--- src/rtl/mem_bus_arbiter.sv ---
// rtl/mem_bus_arbiter.sv - round-robin fetch/data arbiter onto one Avalon-style master port
module mem_bus_arbiter #(
   parameter int unsigned TIMEOUT_CYCLES = 1023
) (
   input  logic        clk,
   input  logic        reset,
   // fetch requester (read-only)
   input  logic        if_req,
   input  logic [31:0] if_addr,
   output logic        if_ack,
   output logic        if_busy,
   // data requester
   input  logic        d_req,
   input  logic        d_write,
   input  logic [31:0] d_addr,
   input  logic [31:0] d_wdata,
   input  logic [3:0]  d_byteenable,
   output logic        d_ack,
   output logic        d_busy,
   // shared response
   output logic [31:0] rdata,
   output logic        err,
   // master port
   output logic [31:0] address,
   output logic [31:0] writedata,
   output logic        read,
   output logic        write,
   output logic [3:0]  byteenable,
   input  logic        waitrequest,
   input  logic [31:0] readdata
);

   localparam int unsigned TW = (TIMEOUT_CYCLES > 1) ? $clog2(TIMEOUT_CYCLES + 1) : 1;
   // counter value at which one more stalled cycle means the transfer is abandoned
   localparam logic [TW-1:0] TMO_LAST = (TIMEOUT_CYCLES > 0) ? TW'(TIMEOUT_CYCLES - 1) : '0;

   typedef enum logic [1:0] {
      S_IDLE,
      S_XFER,
      S_DONE
   } state_t;

   state_t        state_q;

   // pending request registers, one per requester
   logic          if_pend_q;
   logic [31:0]   if_addr_q;
   logic          d_pend_q;
   logic          d_write_q;
   logic [31:0]   d_addr_q;
   logic [31:0]   d_wdata_q;
   logic [3:0]    d_be_q;

   // last_data_q is both the round-robin history and the current grantee
   logic          last_data_q;
   logic [TW-1:0] tmo_q;

   // registered master-port and response outputs
   logic [31:0]   address_q;
   logic [31:0]   writedata_q;
   logic [3:0]    byteenable_q;
   logic          read_q;
   logic          write_q;
   logic [31:0]   rdata_q;
   logic          if_ack_q;
   logic          d_ack_q;
   logic          err_q;

   logic          grant_data_d;
   logic          tmo_hit_d;

   // pick the data requester when it is the only one pending or the fetch side went last
   always_comb begin
      grant_data_d = d_pend_q & (~if_pend_q | ~last_data_q);
      tmo_hit_d    = 1'b0;
      if (TIMEOUT_CYCLES != 0) begin
         tmo_hit_d = waitrequest & (tmo_q == TMO_LAST);
      end
   end

   // request capture, arbitration FSM, bus strobes and response pulses
   always_ff @(posedge clk or posedge reset) begin
      if (reset) begin
         state_q      <= S_IDLE;
         if_pend_q    <= 1'b0;
         if_addr_q    <= '0;
         d_pend_q     <= 1'b0;
         d_write_q    <= 1'b0;
         d_addr_q     <= '0;
         d_wdata_q    <= '0;
         d_be_q       <= '0;
         last_data_q  <= 1'b1;
         tmo_q        <= '0;
         address_q    <= '0;
         writedata_q  <= '0;
         byteenable_q <= '0;
         read_q       <= 1'b0;
         write_q      <= 1'b0;
         rdata_q      <= '0;
         if_ack_q     <= 1'b0;
         d_ack_q      <= 1'b0;
         err_q        <= 1'b0;
      end else begin
         // ack and err are single-cycle pulses
         if_ack_q <= 1'b0;
         d_ack_q  <= 1'b0;
         err_q    <= 1'b0;

         // a requester with nothing pending may post a new request, including in its ack cycle
         if (if_req && !if_pend_q) begin
            if_pend_q <= 1'b1;
            if_addr_q <= if_addr;
         end
         if (d_req && !d_pend_q) begin
            d_pend_q  <= 1'b1;
            d_write_q <= d_write;
            d_addr_q  <= d_addr;
            d_wdata_q <= d_wdata;
            d_be_q    <= d_byteenable;
         end

         case (state_q)
            S_IDLE: begin
               if (if_pend_q || d_pend_q) begin
                  last_data_q <= grant_data_d;
                  tmo_q       <= '0;
                  state_q     <= S_XFER;
                  if (grant_data_d) begin
                     address_q    <= d_addr_q;
                     writedata_q  <= d_write_q ? d_wdata_q : 32'h0;
                     byteenable_q <= d_be_q;
                     read_q       <= ~d_write_q;
                     write_q      <= d_write_q;
                  end else begin
                     address_q    <= if_addr_q;
                     writedata_q  <= 32'h0;
                     byteenable_q <= 4'b1111;
                     read_q       <= 1'b1;
                     write_q      <= 1'b0;
                  end
               end
            end

            S_XFER: begin
               if (!waitrequest || tmo_hit_d) begin
                  // normal completion or abandoned after too many stalled cycles
                  read_q  <= 1'b0;
                  write_q <= 1'b0;
                  rdata_q <= (!waitrequest && read_q) ? readdata : 32'h0;
                  err_q   <= waitrequest;
                  state_q <= S_DONE;
                  if (last_data_q) begin
                     d_pend_q <= 1'b0;
                     d_ack_q  <= 1'b1;
                  end else begin
                     if_pend_q <= 1'b0;
                     if_ack_q  <= 1'b1;
                  end
               end else begin
                  tmo_q <= tmo_q + 1'b1;
               end
            end

            S_DONE: begin
               state_q <= S_IDLE;
            end

            default: begin
               state_q <= S_IDLE;
            end
         endcase
      end
   end

   // busy covers the pending/in-flight span plus the ack cycle
   assign if_busy    = if_pend_q | if_ack_q;
   assign d_busy     = d_pend_q | d_ack_q;
   assign if_ack     = if_ack_q;
   assign d_ack      = d_ack_q;
   assign err        = err_q;
   assign rdata      = rdata_q;
   assign address    = address_q;
   assign writedata  = writedata_q;
   assign byteenable = byteenable_q;
   assign read       = read_q;
   assign write      = write_q;

endmodule

--- config.mk ---
export PLATFORM = asap7
export DESIGN_NAME = mem_bus_arbiter
export DESIGN_NICKNAME = d
export VERILOG_FILES = /design/src/rtl/mem_bus_arbiter.sv
export SDC_FILE = /design/constraint.sdc
export NUM_CORES = 1
export LEC_CHECK = 0
export ABC_AREA = 1
export ABC_CLOCK_PERIOD_IN_PS = 2120
export BUFFER_PORTS_ARGS = -buffer_cell BUFx2_ASAP7_75t_R
export CAP_MARGIN = 20
export CORE_UTILIZATION = 55
export CORNER = BC
export CTS_CLUSTER_DIAMETER = 25
export DETAILED_ROUTE_END_ITERATION = 8
export PLACE_DENSITY_LB_ADDON = 0.12
export SLEW_MARGIN = 20
export SYNTH_ARGS = -nofsm -noshare
export SYNTH_HDL_FRONTEND = slang
export SYNTH_SLANG_ARGS = --single-unit
--- constraint.sdc ---
# times in ps, capacitances in fF
create_clock -name clk -period 2120 [get_ports clk]
set_input_delay 424 -clock clk [delete_from_list [all_inputs] [get_ports clk]]
set_output_delay 424 -clock clk [all_outputs]
set_load 1 [all_outputs]
* Yosys cells after proc, flatten, opt, wreduce, memory -nomap -nowiden
Index checks and enable logic that the tools add are counted.
** Operators by class
- Equality and inequality tests :: 5
- Multiplexer cells :: 34
- $add $sub $neg :: 1
- Reductions and logical operators :: 15
- Bitwise operators :: 8
** Operators with widths (count)
- $mux W32 :: 4
- $mux W1 :: 21
- $mux W10 :: 2
- $pmux W10 S2 :: 1
- $add A10 B1 Y10 const B :: 1
- $eq A10 B10 Y1 const B :: 1
- $ne A2 B2 Y1 const B :: 3
- $reduce_and A2 Y1 :: 3
- $reduce_and A3 Y1 :: 2
- $mux W2 :: 2
- $mux W4 :: 1
- $pmux W1 S2 :: 2
- $pmux W2 S2 :: 1
- $logic_and A1 B1 Y1 :: 3
- $logic_not A1 Y1 :: 3
- $not A1 Y1 :: 3
- $or A1 B1 Y1 :: 3
- $and A1 B1 Y1 :: 2
- $eq A2 B1 Y1 const B :: 1
- $logic_not A2 Y1 :: 1
- $logic_or A1 B1 Y1 :: 2
- $reduce_bool A2 Y1 :: 1
** Storage, ports and cells
- Output and inout bits :: 107
- Register bits :: 221
- Word-level logic and storage cells :: 82
- Input bits :: 138

* Depth between registers and ports, before layout
Gate-level depths: netlist of the first run.
- Depth after elaboration :: 6
- Gate-level depth with buffers :: 8
- Gate-level depth less buffers :: 7

* Least setup slack after synthesis of the first run
No wires, ideal clock.
- Kind :: input -> register
- From :: in if_req
- To :: reg if_addr_q[10]
- Library setup time :: 14.8 ps
- Path buffers :: 2
- Cell stages on the path :: 5
- Data required time :: 2105.2 ps
- Slack :: 1594.8 ps
- Data arrival time :: 510.4 ps
- Path through :: AND2x2 -> BUFx2 -> BUFx2 -> NOR2x1 -> AO21x1
** On the way
- Longest elaborated chain between the ends :: 1
** RTL lines
- start, declared :: line 8 : input logic if_req,
- $logic_and A1 B1 Y1 :: line 110 : if (if_req && !if_pend_q) begin
- end signal, assigned :: line 112 : if_addr_q <= if_addr;
- end, declared :: line 47 : logic [31:0] if_addr_q;
No other way between the ends.
A chain may end at the register's enable or synchronous reset.

* Worst setup path in the final report of the first run
- From :: reg read_q (netlist: read)
- To :: out read
** RTL lines
- start, declared :: line 62 : logic read_q;
- start signal, assigned :: line 132 : read_q <= ~d_write_q;
- end, declared :: line 26 : output logic read,
No word-level cell between the ends.

==> results of run 1 <==
-- synthesized netlist by cell type --
library cell / count / share of area (%)
NAND2x1: 23 / 1.4
OAI21x1: 44 / 3.6
INVx2: 3 / 0.12
AND2x2: 5 / 0.31
NAND3x1: 7 / 0.79
NOR3x1: 1 / 0.11
AND3x1: 2 / 0.12
XNOR2x2: 1 / 0.11
OA21x2: 2 / 0.14
TIEHIx1: 1 / 0.031
BUFx3: 7 / 0.43
OA22x2: 1 / 0.10
NOR2x2: 1 / 0.10
INVx1: 126 / 3.9
AO21x1: 200 / 12
BUFx2: 52 / 2.7
AOI21x1: 8 / 0.66
OAI22x1: 33 / 3.4
NAND2x2: 4 / 0.41
DFFASRHQNx1: 221 / 59
AOI22x1: 4 / 0.41
XOR2x2: 3 / 0.34
BUFx6f: 1 / 0.10
NOR2x1: 115 / 7.1
AND4x1: 32 / 2.3
-- metrics by stage --
step / instances / instance area (µm²)
after floorplan: 1117 / 152
after global placement: 1423 / 169
after detailed placement: 1423 / 169
after CTS: 1464 / 175
after global routing: 1466 / 175
final: 1466 / 175
-- power groups by stage --
stage	combinational [mW]	sequential (mW)	clock, mW
after floorplan	0.244	0.303	0
after CTS	0.300	0.305	0.121
after global placement	0.295	0.308	0
after global routing	0.315	0.309	0.126
after detailed placement	0.299	0.308	0
final	0.300	0.306	0.120
-- cell type report --
cell class / instances / area share [%]
Sequential cell: 221 / 47.8
Multi-Input combinational cell: 486 / 27.4
Timing Repair Buffer: 250 / 10.7
Tie cell: 221 / 5.52
Clock buffer: 41 / 3.33
Inverter: 129 / 3.26
Tap cell: 118 / 1.96
-- layer usage --
| layer | GRT usage [%] | wire length [µm] | vias up |
|---|---|---|---|
| M7 | 0 | 0 | - |
| M6 | 0 | 0 | 0 |
| M5 | 2.63 | 121 | 0 |
| M4 | 3.55 | 377 | 154 |
| M3 | 20.2 | 1370 | 710 |
| M2 | 26.3 | 1040 | 5308 |
| M1 | - | - | 3570 |
-- state kept, by name, indices dropped and copies added (netlist names), 10 cells and up --
signal,flops
address,32
d_addr_q,32
d_wdata_q,32
if_addr_q,32
rdata,32
writedata,32
tmo_q,10
-- cell families after synthesis --
group,Yosys count
other cells,1
compound gates,292
simple gates,190
flops,221
xor+xnor,4
buf+inv,189
-- path summary, 6_finish.rpt --
check	from	to	slack [ps]
max in group asynchronous	reset	tmo_q[2]$_DFFE_PP0P_	1577
max	read$_DFFE_PP0P_	read	1469
min	d_wdata_q[28]$_DFFE_PP0P_	writedata[28]$_DFFE_PP0P_	36
min in group asynchronous	reset	rdata[21]$_DFFE_PP0P_	367
max reg2reg	d_pend_q$_DFF_PP0_	address[17]$_DFFE_PP0P_	1820
min reg2reg	d_wdata_q[28]$_DFFE_PP0P_	writedata[28]$_DFFE_PP0P_	36
==> summary.txt, run 1 <==
outcome = complete, no violations
worst skew pair latency = 70 ps
worst rel slew slack = 13.8%
Compound-Gate Fraction of Synth Area = 20.6%
clk root buf = BUFx4
P_leak = 72.1 nW
Synth cell types = 25
kind of cell adding the most delay to the critical path = buffers and inverters
I/O pin cnt = 245
mean post-synth cell area = 0.158 µm²
Comb power frac = 41.4%
DR pass1 iterations = 4
Flop pwr share = 42.1%
Worst IR Drop VDD = 2.16 mV
routed vias = 9742
setup ws final = 1469 ps
main combinational cell family by area after synthesis = compound AO/OA/AOI/OAI gates
Ys Warns = 1
Post-DP HPWL = 1.97 mm
RSZ-0062 raised after global routing = false
GRT Util Overall = 10.6%
register area = 83.8 µm²
CP Depth = 2
Antenna Cells = 0
row count = 59
vias in the first global route = 9122
most frequent cells in the layout = 255 x BUFx2, 221 x DFFASRHQNx1, 221 x TIEHIx1
adder-cell share of the synthesized area = 0%
WL final = 2.91 mm
wire per inst = 1.98 µm
arrival time at the worst endpoint = 227 ps
slowest stage delay, CP = 68 ps
CTS max path bufs = 3
DIE AREA = 326 µm²
Port Buffers = 244
die width = 18.1 µm
CP Class = reg2out
FF-to-FF path depth = 5
global route overflow = 0
post-CTS sizing = 0
crit path cell chain = INVx1 > BUFx2
Hold WS = 36.4 ps
Tightest Hold Check Type = reg2reg
switching power = 0.268 mW
DP Worst Slack = 1484 ps
Synth Register Bits = 221
Total Neg Setup Slack = 0 ps
slowest CP cell = INVx1
Worst EP required = 1696 ps
crit path max fanout = 33
Post-Syn Area = 142 µm²
Avg Vias per Cell = 6.65
endpoints failing hold = 0
Sw Ratio = 36.9%
Num CTS Buffers = 25
multi-input logic area = 48.0 µm²
worst slew pin tran = 276 ps
sequential element share of the synthesized area = 59.0%
nature of the critical path startpoint = flip-flop
largest net degree at the start of global routing = 110
Final Cycle Share = 30.7%
Post-DRT Antenna Nets = 0
drt initial violations = 249
Period minus WS final = 651 ps
CP Capture Type = output pin
total chip power = 0.725 mW
clock skew = 4.81 ps
Pwr Density = 4140 nW/µm²
post-synthesis simple-gate area fraction = 12.7%
worst hold path stage count = 1
most common cell after layout, fill and taps aside = BUFx2
Area Growth Syn to Fin = 23.4%
Final Util = 68.6%
crit path buf inv count = 2
Clock power frac = 16.5%
ratio of cells with drive above 1 in the final layout = 23.1%
H-tree levels = 1
core area = 255 µm²
nets = 1472
final-report setup violation count = 0
xor/xnor share of the synthesized area = 0.452%
hold buffers post-CTS = 0
Worst-path clk slew = 13 ps
fillcell total = 1406
die height = 18.1 µm
P_int = 0.457 mW
Initial Util = 55.6%
CTS tree = built
Max-cap violations = 0
Post-CTS Setup Inserts = 0
Mapped Cells = 897
final slew viol count = 0
routability cong. = 0.554
drt drc = 0
Fmax = 1540 MHz
TritonCTS Sinks = 221
first-pass GRT wire length = 4.60 mm
Note: power is estimated with default switching activity, not from simulation.
==> run 2: changes to the inputs <==
--- a/config.mk
+++ b/config.mk
@@ -5,11 +5,11 @@
 export SDC_FILE = /design/constraint.sdc
 export NUM_CORES = 1
 export LEC_CHECK = 0
-export ABC_AREA = 1
-export ABC_CLOCK_PERIOD_IN_PS = 2120
+export ABC_AREA = 0
+export ABC_CLOCK_PERIOD_IN_PS = 550
 export BUFFER_PORTS_ARGS = -buffer_cell BUFx2_ASAP7_75t_R
 export CAP_MARGIN = 20
-export CORE_UTILIZATION = 55
+export CORE_UTILIZATION = 50
 export CORNER = BC
 export CTS_CLUSTER_DIAMETER = 25
 export DETAILED_ROUTE_END_ITERATION = 8
==> constraint.sdc (replaced) <==
# times in ps, capacitances in fF
create_clock -name clk -period 550 [get_ports clk]
set_input_delay 110 -clock clk [delete_from_list [all_inputs] [get_ports clk]]
set_output_delay 110 -clock clk [all_outputs]
set_load 1 [all_outputs]
==> run 2 against run 1 <==
  * Via count rose by 0.11%
  * Design area rose by 0.87%
  * Routed wire length fell by 1.7%
  * First-iteration DRC count fell by 4.4%
  * Flip-flop and latch count did not move
  * Combinational power rose to 4.0 times the previous value
  * Clock-buffer cell count rose by 3
  * Register-to-register slack got worse by 1600 ps
  * Setup slack got worse by 1200 ps
  * Critical endpoint is now rdata[4]$_DFFE_PP0P_
  * Core utilization fell by 4.5 points
==> summary.txt, run 2 <==
slowest CP cell = AO21x1
crit path cell chain = OR4x1 > OR4x2 > AO21x1 > INVx8 > AND3x1 > AO21x2
synth top area cells = DFFASRHQNx1 59%, NAND2x1 8.7%, OA21x2 7.4%
routability cong. = 0.545
Worst EP required = 606 ps
Tightest Hold Check Type = reg2reg
post-synthesis simple-gate area fraction = 12.9%
wire per inst = 1.93 µm
Antenna Cells = 0
first-pass GRT wire length = 4.63 mm
largest area contributor in the netlist = DFFASRHQNx1
Avg Vias per Cell = 6.57
global route overflow = 0
ratio of cells with drive above 1 in the final layout = 35.1%
fillcell total = 1523
routed vias = 9753
die width = 18.8 µm
final-report setup violation count = 0
Max-cap violations = 0
Synth cell types = 28
vias in the first global route = 8983
Pwr Density = 16200 nW/µm²
row count = 61
Post-Syn Area = 141 µm²
most frequent cells in the layout = 254 x BUFx2, 221 x DFFASRHQNx1, 221 x TIEHIx1
outcome = complete, no violations
Synth Register Bits = 221
CP Capture Type = flip-flop
WL final = 2.86 mm
Fmax = 3030 MHz
crit path max fanout = 36
RSZ-0062 raised after global routing = false
Num CTS Buffers = 26
post-CTS sizing = 0
dpl cell area = 169 µm²
GRT Util Overall = 9.78%
DR pass1 iterations = 4
worst skew pair latency = 71 ps
arrival time at the worst endpoint = 385 ps
Compound-Gate Fraction of Synth Area = 19.8%
clk root buf = BUFx4
I/O pin cnt = 245
Synth top area share = 59.2%
die height = 18.8 µm
Initial Util = 51.3%
adder-cell share of the synthesized area = 0%
most common cell after layout, fill and taps aside = BUFx2
Primary FF master, synth = DFFASRHQNx1
H-tree levels = 1
Ys Warns = 1
final instance area = 177 µm²
DP Worst Slack = 231 ps
endpoints failing hold = 0
DIE AREA = 354 µm²
final slew viol count = 0
P_leak = 80.5 nW
CTS tree = built
Post-DRT Antenna Nets = 0
drt drc = 0
Mapped Cells = 897
Synth top cells by count = 221 x DFFASRHQNx1, 152 x INVx1, 140 x NAND2x1
clock skew = 5.19 ps
mean post-synth cell area = 0.158 µm²
Period minus WS final = 330 ps
sequential element share of the synthesized area = 59.2%
Post-CTS Setup Inserts = 0
Post-DP HPWL = 1.96 mm
hold buffers post-CTS = 0
CTS max path bufs = 3
TritonCTS Sinks = 221
Final Cycle Share = 59.9%
Total Neg Setup Slack = 0 ps
most frequent cell after synthesis = DFFASRHQNx1
largest net degree at the start of global routing = 99
slowest stage delay, CP = 86 ps
Async S/R FF share, synth = 100%
Worst-path clk slew = 13 ps
core area = 276 µm²
xor/xnor share of the synthesized area = 0%
Port Buffers = 244
main combinational cell family by area after synthesis = compound AO/OA/AOI/OAI gates
nature of the critical path startpoint = flip-flop
Worst IR Drop VDD = 4.62 mV
Area Growth Syn to Fin = 25.0%
drt initial violations = 238
nets = 1484
setup ws final = 220 ps
worst rel slew slack = 30.5%
CP Class = reg2reg
worst slew pin tran = 222 ps
==> run 2: where the power goes <==
part | switching (mW) | leakage, nW | internal, mW | total [mW]
combinational | 0.580 | 49.2 | 0.632 | 1.21
sequential | 0.181 | 25.8 | 0.972 | 1.15
clock | 0.209 | 5.48 | 0.291 | 0.500
total | 0.970 | 80.5 | 1.90 | 2.87
==> run 2: path summary, 6_finish.rpt <==
path	start	endpoint	slack, ps	cells past startpoint
max	tmo_q[6]$_DFFE_PP0P_	rdata[4]$_DFFE_PP0P_	220	6
min	d_wdata_q[28]$_DFFE_PP0P_	writedata[28]$_DFFE_PP0P_	38	1
max reg2reg	tmo_q[6]$_DFFE_PP0P_	rdata[4]$_DFFE_PP0P_	220	6
min reg2reg	d_wdata_q[28]$_DFFE_PP0P_	writedata[28]$_DFFE_PP0P_	38	1
max in group asynchronous	reset	tmo_q[4]$_DFFE_PP0P_	361	3
min in group asynchronous	reset	rdata[5]$_DFFE_PP0P_	61	2
==> run 2: final cells by class <==
| type | count | area, µm² | area share [%] |
|---|---|---|---|
| tie | 221 | 9.67 | 5.47 |
| tap | 122 | 3.56 | 2.01 |
| clock buffer | 44 | 6.46 | 3.65 |
| inverter | 153 | 6.84 | 3.87 |
| clock inverter | 1 | 0.321 | 0.181 |
| multi-input combinational | 466 | 46.4 | 26.2 |
| sequential | 221 | 83.8 | 47.4 |
| timing repair buffer | 257 | 19.8 | 11.2 |
==> run 2: kinds of logic (layout without fill, tap and decap cells) <==
kind of cell,after synthesis,after routing
flops,221,221
other cells,1,221
compound gates,260,260
buf+inv,209,455
simple gates,206,206
==> run 2: critical path: cells and delay by family (launching register included) <==
kind            cells  cell delay (ps)
buf+inv             1               42
simple gates        3               97
compound gates      2               98
flops               1               58
==> run 2: metal layers <==
metal  vias to the layer above  global-route usage (%)  wire (µm)
M7                           -                       0          0
M6                           0                       0          0
M5                           0                    3.52        164
M4                         164                    3.02        333
M3                         662                    18.4       1310
M2                        5362                    23.7       1050
M1                        3565                       -          -
==> run 2: through the flow <==
stage          power, mW  hold WS (ps)  utilization (%)  cells
2_1_floorplan       2.12          37.5                -   1117
3_3_place_gp        2.35          38.8             61.2   1435
3_5_place_dp        2.37          38.6             61.4   1438
4_1_cts             2.87          37.2             63.9   1483
5_1_grt             2.97          38.5             64.1   1485
6_report            2.87          37.5             64.1   1485
==> run 3: changes to the inputs <==
--- a/config.mk
+++ b/config.mk
@@ -6,7 +6,7 @@
 export NUM_CORES = 1
 export LEC_CHECK = 0
 export ABC_AREA = 0
-export ABC_CLOCK_PERIOD_IN_PS = 550
+export ABC_CLOCK_PERIOD_IN_PS = 270
 export BUFFER_PORTS_ARGS = -buffer_cell BUFx2_ASAP7_75t_R
 export CAP_MARGIN = 20
 export CORE_UTILIZATION = 50
==> constraint.sdc (replaced) <==
# times in ps, capacitances in fF
create_clock -name clk -period 270 [get_ports clk]
set_input_delay 54 -clock clk [delete_from_list [all_inputs] [get_ports clk]]
set_output_delay 54 -clock clk [all_outputs]
set_load 1 [all_outputs]
==> run 3 against run 2 <==
  * Design area increased by 5.6%
  * Clock-buffer cell count unchanged
  * Hold slack got worse by 34 ps
  * Highest routed layer unchanged
  * Via count increased by 5.8%
  * Die area unchanged
  * Final cell count increased by 9.3%
  * Fmax increased by 36%
  * Clock skew decreased by 0.55 ps
  * Critical path type unchanged
==> summary.txt, run 3 (synthesis results as in run 2) <==
vias in the first global route = 9557
drt drc = 0
final instance area = 187 µm²
nets = 1622
hold path start = readdata[25]
Hold Path End = rdata[25]$_DFFE_PP0P_
final slew viol count = 0
DR pass1 iterations = 4
reg2reg setup slack = 28 ps
die height = 18.8 µm
dpl cell area = 171 µm²
drt initial violations = 287
routed vias = 10300
nature of the critical path startpoint = flip-flop
M2 Wirelength = 1.11 mm
endpoints failing hold = 0
final-report setup violation count = 0
Port Buffers = 244
most common cell after layout, fill and taps aside = BUFx2
Worst IR Drop VDD = 9.36 mV
largest net degree at the start of global routing = 68
DIE AREA = 354 µm²
Period minus WS final = 242 ps
Antenna Cells = 0
arrival time at the worst endpoint = 306 ps
clock skew = 4.64 ps
Reg-to-Reg End = read$_DFFE_PP0P_
ratio of cells with drive above 1 in the final layout = 41.0%
Final Cycle Share = 89.6%
CTS max path bufs = 3
CTS tree = built
slowest stage delay, CP = 52 ps
Worst R2R Start = tmo_q[2]$_DFFE_PP0P_
clk root buf = BUFx4
die width = 18.8 µm
first-pass GRT wire length = 4.81 mm
crit path max fanout = 35
Initial Util = 51.3%
Area Growth Syn to Fin = 31.9%
Post-CTS Setup Inserts = 0
CP Class = reg2reg
global route overflow = 0
H-tree levels = 1
most frequent cells in the layout = 381 x BUFx2, 221 x DFFASRHQNx1, 221 x TIEHIx1
RSZ-0062 raised after global routing = false
worst skew pair latency = 71 ps
Fmax = 4130 MHz
TritonCTS Sinks = 221
WL final = 3.01 mm
worst slew pin tran = 181 ps
worst rel slew slack = 43.4%
CP Capture Type = flip-flop
cell mode on critical path = AO21x1
M4 wire length = 359 µm
FF-to-FF path depth = 6
wire per inst = 1.85 µm
Total Neg Setup Slack = 0 ps
P_leak = 86.3 nW
WL M3 = 1.40 mm
Pwr Density = 31300 nW/µm²
routability cong. = 0.534
row count = 61
core area = 276 µm²
Tightest Hold Check Type = in2reg
crit path cell chain = OR4x1 > OR4x2 > AO21x1 > BUFx3 > AND3x1 > AO21x1
outcome = complete, no violations
worst hold path stage count = 3
Num CTS Buffers = 26
slowest CP cell = DFFASRHQNx1
Post-DP HPWL = 2.05 mm
Avg Vias per Cell = 6.36
fillcell total = 1467
Post-DRT Antenna Nets = 0
Max-cap violations = 0
Worst EP required = 335 ps
GRT Util Overall = 10.2%
Worst-path clk slew = 12 ps
I/O pin cnt = 245
[run 3: worst max path at each step]
stage	to	cells past startpoint	slack, ps	from
after floorplan	last_data_q$_DFFE_PP1P_	1	21	reset
after global placement	read$_DFFE_PP0P_	6	32	tmo_q[2]$_DFFE_PP0P_
after detailed placement	read$_DFFE_PP0P_	6	30	tmo_q[2]$_DFFE_PP0P_
after CTS	read$_DFFE_PP0P_	6	26	tmo_q[2]$_DFFE_PP0P_
after global routing	read$_DFFE_PP0P_	6	22	tmo_q[2]$_DFFE_PP0P_
final	read$_DFFE_PP0P_	6	28	tmo_q[2]$_DFFE_PP0P_
[run 3: stage by stage]
stage               utilization, %  cells  hold WS [ps]  power (mW)  setup slack [ps]
CTS                           67.1   1601         0.344        5.85              26.4
global route                  67.7   1623        0.0671        6.06              21.8
floorplan                        -   1117          37.5        4.31              21.2
global placement              61.9   1452          38.8        4.78              32.0
finish                        67.7   1623          3.41        5.85              28.1
detailed placement            61.9   1452          38.4        4.81              30.4
[run 3: layout make-up]
cell class	count	area, µm²	share of cell area, %
clock inverters	1	0.321	0.172
inverters	153	6.84	3.66
tie cells	221	9.67	5.18
flip-flops and latches	221	83.8	44.9
multi-input cells	466	46.4	24.9
well taps	122	3.56	1.91
clock buffers	44	6.42	3.44
repair buffers	395	29.6	15.9
[run 3: per-layer routing]
| metal | vias to the layer above | part of all wire (%) | GRT usage [%] |
|---|---|---|---|
| M1 | 3841 | - | - |
| M2 | 5607 | 37 | 24.0 |
| M3 | 716 | 46 | 19.7 |
| M4 | 152 | 12 | 3.54 |
| M5 | 0 | 4.7 | 3.27 |
| M6 | 0 | 0 | 0 |
| M7 | - | 0 | 0 |
[run 3: repair_timing]
action	4_1_cts	5_1_grt
gates resized for setup	0	0
hold endpoints to repair	104	22
hold buffers	104	22
[run 3: report_power, final]
part / internal (mW) / switching [mW] / total [mW]
sequential: 1.98 / 0.365 / 2.34
clock: 0.590 / 0.427 / 1.02
combinational: 1.28 / 1.20 / 2.49
[run 3: critical path, delay by kind of cell, from the launching register on]
family | cells | cell delay, ps
buffers and inverters | 1 | 36
flip-flops | 1 | 52
AO/OA/AOI/OAI | 2 | 47
AND/OR/NAND/NOR | 3 | 97
